### src/rtl/mux_scan_if.sv
// Frame-scan bus between mux_scan_ctrl and its mux/consumer side.
// With SCAN_PARITY_EN defined the bus also carries frame_par.
interface mux_scan_if;
  logic       scan_en;
  logic [3:0] ch_mask;
  logic       s0;
  logic       s1;
  logic       y;
  logic [3:0] frame;
  logic       frame_valid;
  logic       frame_ready;
  logic       busy;
`ifdef SCAN_PARITY_EN
  logic       frame_par;
`endif

  modport master (
    input  scan_en, ch_mask, y, frame_ready,
    output s0, s1, frame, frame_valid, busy
`ifdef SCAN_PARITY_EN
    , output frame_par
`endif
  );

  modport slave (
    output scan_en, ch_mask, y, frame_ready,
    input  s0, s1, frame, frame_valid, busy
`ifdef SCAN_PARITY_EN
    , input frame_par
`endif
  );
endinterface

### src/rtl/mux_scan_ctrl.sv
// Scans the enabled channels of a 4:1 mux and delivers the samples as a 4-bit frame.
// Optional feature macro: SCAN_PARITY_EN adds a registered frame_par = ^frame.
module mux_scan_ctrl #(
  parameter int SETTLE_CYCLES = 2,
  parameter int CNT_W         = 4
) (
  input logic      clk,
  input logic      rst_n,
  mux_scan_if.master bus
);

  typedef enum logic [1:0] {IDLE, SETTLE, SAMPLE, OUTPUT} state_t;

  state_t           r_state;
  state_t           w_state_nxt;
  logic [3:0]       r_mask_q;
  logic [3:0]       r_shadow;
  logic [3:0]       r_frame;
  logic             r_frame_valid;
  logic [1:0]       r_ch;
  logic [CNT_W-1:0] r_cnt;
  logic [3:0]       w_above;
  logic             w_start;
  logic             w_sample;
  logic             w_load_frame;
`ifdef SCAN_PARITY_EN
  logic             r_frame_par;
`endif

  function automatic logic [1:0] low_bit(input logic [3:0] m);
    logic [1:0] lb;
    lb = 2'd0;
    for (int i = 3; i >= 0; i--) begin
      if (m[i]) lb = 2'(i);
    end
    return lb;
  endfunction

  // Mask bits strictly above ch; 2<<3 wraps to 0 in 4 bits, leaving nothing above channel 3.
  function automatic logic [3:0] bits_above(input logic [3:0] m, input logic [1:0] ch);
    logic [3:0] thr;
    thr = (4'd2 << ch) - 4'd1;
    return m & ~thr;
  endfunction

  assign w_above = bits_above(r_mask_q, r_ch);

  always_ff @(posedge clk or negedge rst_n) begin
    if (!rst_n) r_state <= IDLE;
    else        r_state <= w_state_nxt;
  end

  always_comb begin
    w_state_nxt  = r_state;
    w_start      = 1'b0;
    w_sample     = 1'b0;
    w_load_frame = 1'b0;
    case (r_state)
      IDLE: begin
        if (bus.scan_en && (bus.ch_mask != 4'd0)) begin
          w_start     = 1'b1;
          w_state_nxt = SETTLE;
        end
      end
      SETTLE: begin
        if (r_cnt == CNT_W'(1)) w_state_nxt = SAMPLE;
      end
      SAMPLE: begin
        w_sample    = 1'b1;
        w_state_nxt = (w_above != 4'd0) ? SETTLE : OUTPUT;
      end
      OUTPUT: begin
        if (!r_frame_valid || bus.frame_ready) begin
          w_load_frame = 1'b1;
          w_state_nxt  = IDLE;
        end
      end
      default: w_state_nxt = IDLE;
    endcase
  end

  always_ff @(posedge clk or negedge rst_n) begin
    if (!rst_n) begin
      r_mask_q <= 4'd0;
      r_shadow <= 4'd0;
      r_ch     <= 2'd0;
      r_cnt    <= '0;
    end else if (w_start) begin
      r_mask_q <= bus.ch_mask;
      r_shadow <= 4'd0;
      r_ch     <= low_bit(bus.ch_mask);
      r_cnt    <= CNT_W'(SETTLE_CYCLES);
    end else if (r_state == SETTLE) begin
      r_cnt <= r_cnt - CNT_W'(1);
    end else if (w_sample) begin
      r_shadow[r_ch] <= bus.y;
      if (w_above != 4'd0) begin
        r_ch  <= low_bit(w_above);
        r_cnt <= CNT_W'(SETTLE_CYCLES);
      end
    end
  end

  // A load in the same cycle as a transfer keeps valid high with the new frame.
  always_ff @(posedge clk or negedge rst_n) begin
    if (!rst_n) begin
      r_frame       <= 4'd0;
      r_frame_valid <= 1'b0;
`ifdef SCAN_PARITY_EN
      r_frame_par   <= 1'b0;
`endif
    end else if (w_load_frame) begin
      r_frame       <= r_shadow;
      r_frame_valid <= 1'b1;
`ifdef SCAN_PARITY_EN
      r_frame_par   <= ^r_shadow;
`endif
    end else if (r_frame_valid && bus.frame_ready) begin
      r_frame_valid <= 1'b0;
    end
  end

  assign bus.s0          = r_ch[0];
  assign bus.s1          = r_ch[1];
  assign bus.frame       = r_frame;
  assign bus.frame_valid = r_frame_valid;
  assign bus.busy        = (r_state != IDLE);
`ifdef SCAN_PARITY_EN
  assign bus.frame_par   = r_frame_par;
`endif

endmodule

### src/flat_wrapper.sv
// flat-port wrapper written by rule: the top's interface ports become plain ports
module mux_scan_ctrl_flat 
#(
  parameter int SETTLE_CYCLES = 2,
  parameter int CNT_W         = 4
)
  (clk, rst_n, bus_scan_en, bus_ch_mask, bus_y, bus_frame_ready, bus_s0, bus_s1, bus_frame, bus_frame_valid, bus_busy);
  mux_scan_if bus_i ();
  input logic clk;
  input logic rst_n;
  input wire logic [$bits(bus_i.scan_en)-1:0] bus_scan_en;
  input wire logic [$bits(bus_i.ch_mask)-1:0] bus_ch_mask;
  input wire logic [$bits(bus_i.y)-1:0] bus_y;
  input wire logic [$bits(bus_i.frame_ready)-1:0] bus_frame_ready;
  output wire logic [$bits(bus_i.s0)-1:0] bus_s0;
  output wire logic [$bits(bus_i.s1)-1:0] bus_s1;
  output wire logic [$bits(bus_i.frame)-1:0] bus_frame;
  output wire logic [$bits(bus_i.frame_valid)-1:0] bus_frame_valid;
  output wire logic [$bits(bus_i.busy)-1:0] bus_busy;
  assign bus_i.scan_en = bus_scan_en;
  assign bus_i.ch_mask = bus_ch_mask;
  assign bus_i.y = bus_y;
  assign bus_i.frame_ready = bus_frame_ready;
  assign bus_s0 = bus_i.s0;
  assign bus_s1 = bus_i.s1;
  assign bus_frame = bus_i.frame;
  assign bus_frame_valid = bus_i.frame_valid;
  assign bus_busy = bus_i.busy;
  mux_scan_ctrl #(.SETTLE_CYCLES(SETTLE_CYCLES), .CNT_W(CNT_W)) u_core (.clk(clk), .rst_n(rst_n), .bus(bus_i));
endmodule
### config.mk
export PLATFORM = ihp-sg13g2
export DESIGN_NAME = mux_scan_ctrl_flat
export DESIGN_NICKNAME = d
export VERILOG_FILES = /design/src/rtl/mux_scan_if.sv /design/src/rtl/mux_scan_ctrl.sv /design/src/flat_wrapper.sv
export SDC_FILE = /design/constraint.sdc
export NUM_CORES = 1
export LEC_CHECK = 0
export ABC_AREA = 1
export BUFFER_PORTS_ARGS = -buffer_cell sg13g2_buf_2
export CAP_MARGIN = 20
export CORE_AREA = 20 20 83 86
export CTS_BUF_LIST = sg13g2_buf_8
export CTS_CLUSTER_DIAMETER = 80
export DETAILED_ROUTE_END_ITERATION = 6
export DIE_AREA = 0 0 103 106
export PLACE_DENSITY = 0.8
export SLEW_MARGIN = 20
export SYNTH_ARGS = -nofsm -noshare
export SYNTH_HDL_FRONTEND = slang
export SYNTH_SLANG_ARGS = --single-unit
### constraint.sdc
create_clock -name clk -period 2.19 [get_ports clk]
set_clock_uncertainty 0.1 [all_clocks]
set_input_delay 0.438 -clock clk [delete_from_list [all_inputs] [get_ports clk]]
set_output_delay 0.438 -clock clk [all_outputs]
set_load 0.1 [all_outputs]
After elaboration in Yosys (flattened, before gate mapping)
Index checks and enable logic that the tools add are counted.
{ "op_classes": {"magnitude_cmp": 2, "bitwise_logic": 2, "n_mux": 34, "n_addsub": 2, "eq_ne": 8, "n_reduce_logical": 18, "n_shift": 1} }
{ "ops": {"columns": ["cell", "count"], "rows": [
  ["2-to-1 mux 2 bit", 16],
  ["2-to-1 mux 4 bit", 7],
  ["2-to-1 mux 1 bit", 8],
  ["!= test 2 x 1 -> 1 bit (second input constant)", 4],
  ["one-hot mux 2 bit (4 select lines)", 1],
  ["nonzero test 2 bit", 4],
  ["nonzero test 4 bit", 2],
  ["subtractor 4 x 1 -> 4 bit (second input constant)", 2],
  ["AND reduction 3 bit", 2],
  ["nonzero test 3 bit", 2],
  ["AND 4 bit", 1],
  ["bitwise mux 4 bit", 1],
  ["== test 2 bit (second input constant)", 2],
  ["== test 4 x 1 -> 1 bit (second input constant)", 1],
  ["inverter 4 bit", 1],
  ["AND reduction 2 bit", 2],
  ["<< shifter 2 x 2 -> 4 bit (first input constant)", 1],
  ["logical AND 1 bit", 3],
  ["less-than comparator 2 x 3 -> 1 bit (second input constant)", 1],
  ["demux 1 bit (select 2 bit)", 1],
  ["== test 2 x 1 -> 1 bit (second input constant)", 1],
  ["greater-or-equal comparator 2 x 1 -> 1 bit (second input constant)", 1],
  ["zero test 2 bit", 1],
  ["zero test 1 bit", 1],
  ["logical OR 1 bit", 1]
]} }
{ "totals": {"out_inout_bits": 8, "word_cells": 74, "ff_bits": 21} }

Logic depth before layout (Yosys ltp)
Gate-level depths: netlist of the first run.
{ "logic_depth": {"depth_word": 12, "depth_mapped": 8, "depth_no_buf": 8} }

Least setup slack after synthesis of the first run
No wires, ideal clock.
{ "synth_timing": {"path_kind": "reg-to-reg", "from": "register u_core.r_ch[1]", "to": "register u_core.r_cnt[1]", "setup_ns": 0.118, "setup_slack_ns": 0.952, "synth_period_minus_slack_ns": 1.238, "required_ns": 1.972, "path_buffers": 0, "t_arrival_ns": 1.019, "stages_incl_launch_ff": 7, "cell_sequence": "dfrbpq_1 nand2_2 a21oi_2 nand3_1 nand2_2 nand2_1 nand2_1"} }
{ "synth_via": {"elab_chain_cells": 7} }
{ "synth_lines": {"columns": ["item", "line_no", "rtl"], "rows": [
  ["from (decl)", "mux_scan_ctrl.sv:20", "logic [1:0] r_ch;"],
  ["from (signal assigned)", "mux_scan_ctrl.sv:91", "r_ch <= low_bit(bus.ch_mask);"],
  ["from (signal assigned)", "mux_scan_ctrl.sv:98", "r_ch <= low_bit(w_above);"],
  ["<< shifter 2 x 2 -> 4 bit", "mux_scan_ctrl.sv:42", "thr = (4'd2 << ch) - 4'd1;"],
  ["subtractor 4 x 1 -> 4 bit", "mux_scan_ctrl.sv:42", null],
  ["inverter 4 bit", "mux_scan_ctrl.sv:43", "return m & ~thr;"],
  ["AND 4 bit", "mux_scan_ctrl.sv:43", null],
  ["nonzero test 4 bit", "mux_scan_ctrl.sv:97", "if (w_above != 4'd0) begin"],
  ["nonzero test 3 bit (no source line)", null, null],
  ["AND reduction 2 bit (no source line)", null, null],
  ["to (signal assigned)", "mux_scan_ctrl.sv:92", "r_cnt <= CNT_W'(SETTLE_CYCLES);"],
  ["to (signal assigned)", "mux_scan_ctrl.sv:94", "r_cnt <= r_cnt - CNT_W'(1);"],
  ["to (signal assigned)", "mux_scan_ctrl.sv:99", "r_cnt <= CNT_W'(SETTLE_CYCLES);"],
  ["to (decl)", "mux_scan_ctrl.sv:21", "logic [CNT_W-1:0] r_cnt;"]
]} }
Every way passes these cells.
A chain may end at the register's enable or synchronous reset.

Final worst setup path of the first run
{ "layout_timing": {"from": "register u_core.r_state[1]", "to": "output port bus_busy"} }
{ "layout_via": {"elab_chain_cells": 1} }
{ "layout_lines": {"columns": ["item", "line_no", "rtl"], "rows": [
  ["from (decl)", "mux_scan_ctrl.sv:14", "state_t r_state;"],
  ["from (signal assigned)", "mux_scan_ctrl.sv:50", "else r_state <= w_state_nxt;"],
  ["nonzero test 2 bit", "mux_scan_ctrl.sv:127", "assign bus.busy = (r_state != IDLE);"],
  ["to (decl)", "flat_wrapper.sv:19", "output wire logic [$bits(bus_i.busy)-1:0] bus_busy;"]
]} }
Every way passes these cells.

==> flow_summary.json, run 1 <==
{
  "outcome": "finished clean",
  "antenna_found_initial": 0,
  "grt_pass1_vias": 892,
  "die_w_microns": 103,
  "drc": 0,
  "syn_nets": 142,
  "fin_crit_sh_pct": 56.66,
  "cellPowerDensity_nw_per_um2": 763.5,
  "nWellTaps": 0,
  "crit_family": "buffers and inverters",
  "dpl-instance-area_sq_um": 2088,
  "drive_gt1_share_pct": 24.52,
  "critPathLaunchType": "flip-flop",
  "grt.total_usage_pct": 4.373,
  "drv_fanout": 0,
  "cts_resized": 0,
  "setup_viol": 0,
  "hold_ws_ns": 0.1903,
  "fin_tns_setup_ns": 0,
  "slew_headroom_pct": 86.71,
  "cts_setup_buffers": 0,
  "cts_sinks": 20,
  "row_count": 16,
  "synth_top_area_share_pct": 50.56,
  "via_per_inst": 5.529,
  "area_growth_pct": 13.86,
  "stdcell_area_sq_um": 2206,
  "drtPass1Iterations": 4,
  "cts_tree": "built",
  "ios": 17,
  "diodes": 0,
  "worst_setup_path_end_kind": "primary output",
  "wl_per_cell_microns": 19.79,
  "fp.dieH_microns": 106,
  "holdBufCountCts": 0,
  "grt_max_degree": 9,
  "core_area_sq_um": 3774,
  "grt_pass1_wl_microns": 5162,
  "cp.required_ns": 1.65,
  "avgSynthCellArea_sq_um": 14.57,
  "slowest_delay_ns": 0.23,
  "die_area_sq_um": 10920,
  "dp.final_hpwl_microns": 2505,
  "maxCapViolCount": 0,
  "gp_congestion": 0.4890,
  "synth_seq_cells": 20,
  "cp_slowest_cell": "dfrbpq_1",
  "max_freq_ghz": 0.8059,
  "ys.flop_type": "dfrbpq_1",
  "drv_slew": 0,
  "final_nets": 166,
  "synthCells": 133,
  "ys_seq_area_share_pct": 50.56,
  "drt-initial-drc-count": 26,
  "cp_data_arrival_time_ns": 0.70,
  "critical_path.cell_chain": "nor2_2, inv_2, buf_2",
  "numCtsBuffers": 5,
  "ir_worst_vdd_mv": 8.595,
  "finalHoldViolations": 0,
  "synth.largest_area_cell": "dfrbpq_1",
  "drt-total-wl_microns": 3068,
  "yosys_warnings": 1,
  "ant_nets": 0,
  "synth.distinct_cells": 21,
  "h-tree-depth": 2,
  "min_path_type": "flip-flop to flip-flop",
  "min_period_ns": 1.241,
  "insertion_delay_ns": 0.14,
  "initial_core_util_pct": 51.35,
  "clock-root-buffer": "buf_8",
  "overflow": 0,
  "path_class": "flip-flop to primary output",
  "path_max_fanout": 4,
  "vias": 857,
  "clk_pin_slew_worst_paths_ns": 0.03,
  "cts.path.max_buffers": 2,
  "crit_buf_inv": 2,
  "io_buffer_count": 16,
  "syn_area_sq_um": 1938,
  "rsz0062_at_grt": "false",
  "synthTopCellsByArea": "dfrbpq_1 51%, nand2_1 15%, nor2_1 4.5%",
  "worstMarginPinSlew_ns": 0.3332,
  "power.leakage_nw": 112.4
}
[registers in the layout, summed over array words and instances (netlist names)]
register                flops
u_core.bus.frame_valid      1
u_core.r_state              2
u_core.r_ch                 2
u_core.r_cnt                4
u_core.r_mask_q             3
u_core.bus.frame            4
u_core.r_shadow             4
[per-stage QoR]
step / power, W / cells / util [%] / setup WS, ns
global route: 0.001774 / 155 / 58.46 / 0.9158
global placement: 0.001412 / 150 / 55.34 / 0.9429
finish: 0.001684 / 155 / 58.46 / 0.9491
CTS: 0.001695 / 155 / 58.46 / 0.9365
floorplan: 0.001304 / 133 / - / 0.9522
detailed placement: 0.001434 / 150 / 55.34 / 0.8661
[cells in the mapped netlist, types with 2 or more instances]
| cell | count |
|---|---|
| nor3_1 | 2 |
| dfrbpq_1 | 20 |
| mux2_1 | 2 |
| nand2_2 | 5 |
| a21oi_1 | 5 |
| inv_4 | 3 |
| inv_1 | 11 |
| nand3_1 | 7 |
| nand2b_1 | 2 |
| inv_2 | 2 |
| xnor2_1 | 2 |
| nand2_1 | 40 |
| nor2_2 | 5 |
| nor2_1 | 12 |
| o21ai_1 | 9 |
[logic make-up after synthesis]
| group | share of synthesized area (%) |
|---|---|
| AND/OR/NAND/NOR | 32.02 |
| flip-flops | 50.56 |
| AO/OA/AOI/OAI | 7.303 |
| multiplexers | 1.873 |
| XOR/XNOR | 2.247 |
| buffers and inverters | 5.993 |
[worst min-delay path: stages, from the launching register on]
cell      delay [ns]
dfrbpq_1        0.17
nand2_1         0.04
o21ai_1         0.04
[path summary, 6_finish.rpt]
path	from	cells after the start	end	slack (ns)
max	u_core.r_state[1]$_DFFE_PN0P_	3	bus_busy	0.95
min	u_core.bus.frame[2]$_DFFE_PN0P_	2	u_core.bus.frame[2]$_DFFE_PN0P_	0.19
max reg2reg	u_core.r_state[1]$_DFFE_PN0P_	6	u_core.r_ch[0]$_DFFE_PN0P_	1.13
min reg2reg	u_core.bus.frame[2]$_DFFE_PN0P_	2	u_core.bus.frame[2]$_DFFE_PN0P_	0.19
max in group asynchronous	rst_n	2	u_core.r_cnt[2]$_DFFE_PN0P_	1.27
min in group asynchronous	rst_n	1	u_core.r_mask_q[1]$_DFFE_PN0P_	0.42
[placed cells by master (no fill, tap or decap), drive strengths merged, types with 2 or more instances in the layout]
master  instances
mux2            2
nand2          45
dfrbpq         20
nand2b          2
a21oi           6
nor2b           2
o21ai           9
buf            23
xnor2           2
inv            16
nor2           17
nor3            2
nand3           7
[power breakdown]
| group | internal [W] | switching (W) |
|---|---|---|
| logic | 0.000192 | 0.000437 |
| registers | 0.000716 | 0.0000836 |
| clock network | 0.000168 | 0.0000872 |
[per-layer routing]
| metal | share of wire, % | wire length, microns | vias to the layer above | GRT usage [%] |
|---|---|---|---|---|
| Metal5 | 0 | 0 | - | 0 |
| Metal4 | 1.7 | 53 | 0 | 0 |
| Metal3 | 44 | 1340 | 16 | 6.748 |
| Metal2 | 55 | 1675 | 366 | 11.45 |
| Metal1 | - | - | 475 | - |
[layout make-up]
| cell class | instances | area (sq um) |
|---|---|---|
| sequential | 20 | 979.8 |
| clock buffer | 5 | 117.9 |
| inverter | 16 | 107.1 |
| timing repair buffer | 18 | 159.7 |
| fill | 198 | 1568 |
| multi-input combinational | 96 | 841.9 |
Power figures use the tool's default switching activity.
==> inputs of run 2 (changes only) <==
Settings changed: PLACE_DENSITY 0.8 to 0.83.
Clock period 2.19 ns to 1.1 ns, I/O delays scaled along.
==> run 2 against run 1 <==
Compared with the run above: combinational power is 99% higher; worst hold slack worse by 0.018 ns; sequential power is 100% higher; routed wire length stayed put; register-to-register slack worse by 1.0 ns; critical endpoint unchanged; power is 100% higher; sequential share of layout area is 0.44 points lower; final cell count is 2.6% higher; flip-flop and latch count stayed put; cell area is 1.6% higher; largest power group unchanged; via count is 4.6% higher; largest cell class unchanged.
==> flow_summary.json, run 2 (same netlist as run 1, synthesis figures left out) <==
{
  "final_common_cell": "nand2_1",
  "initial_core_util_pct": 51.35,
  "mostFrequentLayoutCells": "40 x nand2_1, 19 x buf_2, 17 x dfrbpq_1",
  "path_max_fanout": 4,
  "min_period_ns": 1.024,
  "cts_sinks": 20,
  "power_w": 0.003400,
  "ir_worst_vdd_mv": 10.43,
  "fin_crit_sh_pct": 93.07,
  "grt_pass1_vias": 902,
  "gp_congestion": 0.4895,
  "finalHoldViolations": 0,
  "drv_fanout": 0,
  "antenna_found_initial": 0,
  "area_growth_pct": 15.64,
  "die_w_microns": 103,
  "via_per_inst": 5.635,
  "holdBufCountCts": 0,
  "cts_setup_buffers": 0,
  "cp.required_ns": 0.78,
  "worst_setup_path_end_kind": "primary output",
  "dp.final_hpwl_microns": 2392,
  "clock-root-buffer": "buf_8",
  "cp_data_arrival_time_ns": 0.70,
  "fp.dieH_microns": 106,
  "row_count": 16,
  "drt-total-wl_microns": 3068,
  "diodes": 0,
  "die_area_sq_um": 10920,
  "cellPowerDensity_nw_per_um2": 1517,
  "fin_tns_setup_ns": 0,
  "cts_tree": "built",
  "clk_pin_slew_worst_paths_ns": 0.03,
  "setup_viol": 0,
  "hold_ws_ns": 0.1723,
  "final_nets": 167,
  "maxCapViolCount": 0,
  "worstMarginPinSlew_ns": 0.2188,
  "drive_gt1_share_pct": 27.67,
  "grt_max_degree": 9,
  "ant_nets": 0,
  "cts_resized": 0,
  "critPathLaunchType": "flip-flop",
  "h-tree-depth": 2,
  "cts.path.max_buffers": 2,
  "numCtsBuffers": 5,
  "vias": 896,
  "io_buffer_count": 16,
  "overflow": 0,
  "fillers": 208,
  "grt_pass1_wl_microns": 5277,
  "ios": 17,
  "slew_headroom_pct": 91.27,
  "nWellTaps": 0,
  "power.leakage_nw": 107.5,
  "core_area_sq_um": 3774,
  "max_freq_ghz": 0.9768,
  "drt-initial-drc-count": 67,
  "rsz0062_at_grt": "false",
  "insertion_delay_ns": 0.14,
  "drtPass1Iterations": 4,
  "grt.total_usage_pct": 4.460,
  "drv_slew": 0,
  "wl_per_cell_microns": 19.30,
  "path_class": "flip-flop to primary output",
  "outcome": "finished clean",
  "drc": 0,
  "min_path_type": "primary input to flip-flop"
}
-- run 2: critical path, cell delays in order, from the launching register on --
cell and delay [ns]:
dfrbpq_1 0.24, nor2_2 0.07, inv_2 0.04, buf_2 0.21
-- run 2: metal layers --
layer / up-vias / wire, microns / global-route usage, %
Metal1: 480 / - / -
Metal2: 402 / 1604 / 11.17
Metal3: 14 / 1403 / 7.242
Metal4: 0 / 61 / 0
Metal5: - / 0 / 0
-- run 2: path summary, 6_finish.rpt --
| path | startpoint | end | cells after the start | slack (ns) |
|---|---|---|---|---|
| setup / recovery | u_core.r_state[0]$_DFFE_PN0P_ | bus_busy | 3 | 0.08 |
| setup reg to reg | u_core.r_ch[1]$_DFFE_PN0P_ | u_core.r_cnt[1]$_DFFE_PN0P_ | 6 | 0.12 |
| hold reg to reg | u_core.bus.frame[1]$_DFFE_PN0P_ | u_core.bus.frame[1]$_DFFE_PN0P_ | 2 | 0.20 |
| max in group asynchronous | rst_n | u_core.r_cnt[1]$_DFFE_PN0P_ | 2 | 0.50 |
| min in group asynchronous | rst_n | u_core.r_ch[0]$_DFFE_PN0P_ | 1 | 0.20 |
| hold / removal | bus_y | u_core.r_shadow[3]$_DFFE_PN0P_ | 3 | 0.17 |
-- run 2: report_power, final --
group | switching, W | total (W) | internal (W)
Combinational | 0.000863 | 0.00125 | 0.000388
Sequential | 0.000174 | 0.00161 | 0.00144
Clock | 0.000196 | 0.000538 | 0.000343
Total | 0.00123 | 0.00340 | 0.00217
-- run 2: cell type report --
class / instances / area (sq um) / share of cell area (%)
flip-flops and latches: 20 / 985.2 / 43.97
repair buffers: 19 / 172.4 / 7.692
inverters: 16 / 107.1 / 4.777
clock inverters: 3 / 16.33 / 0.7287
multi-input cells: 96 / 841.9 / 37.57
clock buffers: 5 / 117.9 / 5.263
-- run 2: metrics by stage --
stage / setup WS [ns] / instance area [sq um] / utilization [%] / std cells
floorplan: 0.06035 / 1943 / - / 133
global placement: 0.1009 / 2107 / 55.82 / 151
detailed placement: 0.08151 / 2107 / 55.82 / 151
CTS: 0.05854 / 2241 / 59.38 / 159
global route: 0.02868 / 2241 / 59.38 / 159
finish: 0.07621 / 2241 / 59.38 / 159
==> inputs of run 3 (changes only) <==
--- a/config.mk
+++ b/config.mk
@@ -16,2 +16,3 @@
 export PLACE_DENSITY = 0.83
+export SKIP_CTS_REPAIR_TIMING = 1
 export SLEW_MARGIN = 20
--- a/constraint.sdc
+++ b/constraint.sdc
@@ -4,2 +4,2 @@
 set_output_delay 0.22 -clock clk [all_outputs]
-set_load 0.1 [all_outputs]
+set_load 0.005 [all_outputs]
==> run 3 against run 2 <==
Compared with the run above: cell area fell by 0.73%; register-to-register slack got worse by 0.02 ns; global-route usage fell by 0.058 points; clock power fell by 5.8%; sequential share of layout area rose by 0.078 points; combinational power fell by 33%; critical endpoint is now u_core.r_cnt[0]$_DFFE_PN0P_.
==> flow_summary.json, run 3 (same netlist as run 1, synthesis figures left out) <==
{
  "critical_path.cell_chain": "nand2_2, a21oi_2, nand3_1, nand2_2, nand2_1, nand2_1",
  "wl_per_cell_microns": 19.13,
  "power_w": 0.002947,
  "worstMarginPinSlew_ns": 0.1487,
  "drt-total-wl_microns": 2985,
  "overflow": 0,
  "power.leakage_nw": 108.9,
  "cp.required_ns": 1.02,
  "initial_core_util_pct": 51.35,
  "wl_metal4_microns": 62,
  "die_w_microns": 103,
  "regToRegSetupSlack_ns": 0.1,
  "drv_slew": 0,
  "fin_crit_sh_pct": 90.97,
  "slowest_delay_ns": 0.26,
  "max_freq_ghz": 0.9993,
  "crit_buf_inv": 0,
  "antenna_found_initial": 0,
  "finalHoldViolations": 0,
  "stdcell_area_sq_um": 2224,
  "diodes": 0,
  "gp_congestion": 0.4893,
  "maxCapViolCount": 0,
  "grt_max_degree": 9,
  "min_period_ns": 1.001,
  "vias": 867,
  "cts.path.max_buffers": 2,
  "holdPathStages": 3,
  "min_path_type": "primary input to flip-flop",
  "path_class": "flip-flop to flip-flop",
  "fin_tns_setup_ns": 0,
  "mostFrequentLayoutCells": "40 x nand2_1, 20 x dfrbpq_1, 18 x buf_2",
  "clock-root-buffer": "buf_8",
  "setup_viol": 0,
  "cts_tree": "built",
  "r2r-end": "u_core.r_cnt[0]$_DFFE_PN0P_",
  "area_growth_pct": 14.79,
  "top_layer": "Metal4",
  "nWellTaps": 0,
  "dpl-instance-area_sq_um": 2107,
  "drc": 0,
  "slew_headroom_pct": 94.07,
  "row_count": 16,
  "h-tree-depth": 2,
  "wl_metal3_microns": 1399,
  "worst_setup_path_end_kind": "flip-flop",
  "via_per_inst": 5.558,
  "final_common_cell": "nand2_1",
  "fp.dieH_microns": 106,
  "path_max_fanout": 5,
  "clk_pin_slew_worst_paths_ns": 0.03,
  "rr_worst_depth": 6,
  "insertion_delay_ns": 0.14,
  "ant_nets": 0,
  "drive_gt1_share_pct": 26.28,
  "grt_pass1_vias": 905,
  "core_area_sq_um": 3774,
  "ir_worst_vdd_mv": 5.752,
  "drv_fanout": 0,
  "cp_slowest_cell": "dfrbpq_1",
  "dp.final_hpwl_microns": 2365,
  "crit_family": "simple AND/OR/NAND/NOR gates",
  "cts_sinks": 20,
  "io_buffer_count": 16,
  "final_nets": 167,
  "cp_data_arrival_time_ns": 0.92,
  "grt_pass1_wl_microns": 5119,
  "grt.total_usage_pct": 4.402,
  "worstReg2RegStart": "u_core.r_ch[0]$_DFFE_PN0P_",
  "numCtsBuffers": 5,
  "critPathLaunchType": "flip-flop",
  "ios": 17,
  "min_to": "u_core.r_mask_q[2]$_DFFE_PN0P_",
  "min_from": "bus_ch_mask[2]",
  "drtPass1Iterations": 3,
  "die_area_sq_um": 10920,
  "metal2_length_microns": 1524,
  "rsz0062_at_grt": "false",
  "cellPowerDensity_nw_per_um2": 1325,
  "outcome": "finished clean",
  "drt-initial-drc-count": 42
}
==> run 3: cell types whose count changed in the layout (fill, tap and decap cells not counted) <==
cell / previous run / this run
buf_4: 0 / 1
dfrbpq_2: 3 / 0
inv_1: 14 / 11
buf_2: 19 / 18
dfrbpq_1: 17 / 20
==> run 3: metrics by stage <==
step / setup slack [ns] / std cells / utilization [%] / hold WS (ns)
final: 0.09931 / 156 / 58.94 / 0.1862
after global routing: 0.02306 / 156 / 58.94 / 0.1985
after detailed placement: 0.09804 / 151 / 55.82 / 0.1807
after global placement: 0.1119 / 151 / 55.82 / 0.1767
after CTS: 0.09792 / 156 / 58.94 / 0.1820
after floorplan: 0.2002 / 133 / - / 0.1680
==> run 3: worst max-delay path by stage <==
stage	startpoint	end	slack (ns)	cells after the start
2_1_floorplan	u_core.r_ch[1]$_DFFE_PN0P_	u_core.r_cnt[1]$_DFFE_PN0P_	0.20	6
3_3_place_gp	bus_ch_mask[1]	u_core.r_ch[0]$_DFFE_PN0P_	0.11	9
3_5_place_dp	bus_ch_mask[3]	u_core.r_cnt[0]$_DFFE_PN0P_	0.1	8
4_1_cts	u_core.r_ch[0]$_DFFE_PN0P_	u_core.r_cnt[0]$_DFFE_PN0P_	0.1	6
5_1_grt	u_core.r_ch[0]$_DFFE_PN0P_	u_core.r_cnt[0]$_DFFE_PN0P_	0.02	6
6_report	u_core.r_ch[0]$_DFFE_PN0P_	u_core.r_cnt[0]$_DFFE_PN0P_	0.1	6
==> run 3: cell type report <==
class                   count  area [sq um]
fillers                   210          1550
flip-flops and latches     20         979.8
multi-input cells          96         841.9
repair buffers             19         177.8
clock buffers               5         117.9
inverters                  16         107.1
==> run 3: worst reg2reg max path: stages, from the launching register on <==
cell and delay (ns):
dfrbpq_1 0.26, nand2_2 0.10, a21oi_2 0.10, nand3_1 0.15
nand2_2 0.09, nand2_1 0.06, nand2_1 0.04
==> run 3: per-layer routing <==
metal   track usage (%)  vias to the layer above
Metal5                0                        -
Metal4                0                        0
Metal3            7.143                        6
Metal2            11.03                      382
Metal1                -                      479
==> run 3: power breakdown <==
part | internal (W) | total (W) | switching [W]
sequential | 0.00143 | 0.00160 | 0.000170
clock | 0.000334 | 0.000507 | 0.000173
combinational | 0.000388 | 0.000843 | 0.000455
total | 0.00215 | 0.00295 | 0.000798
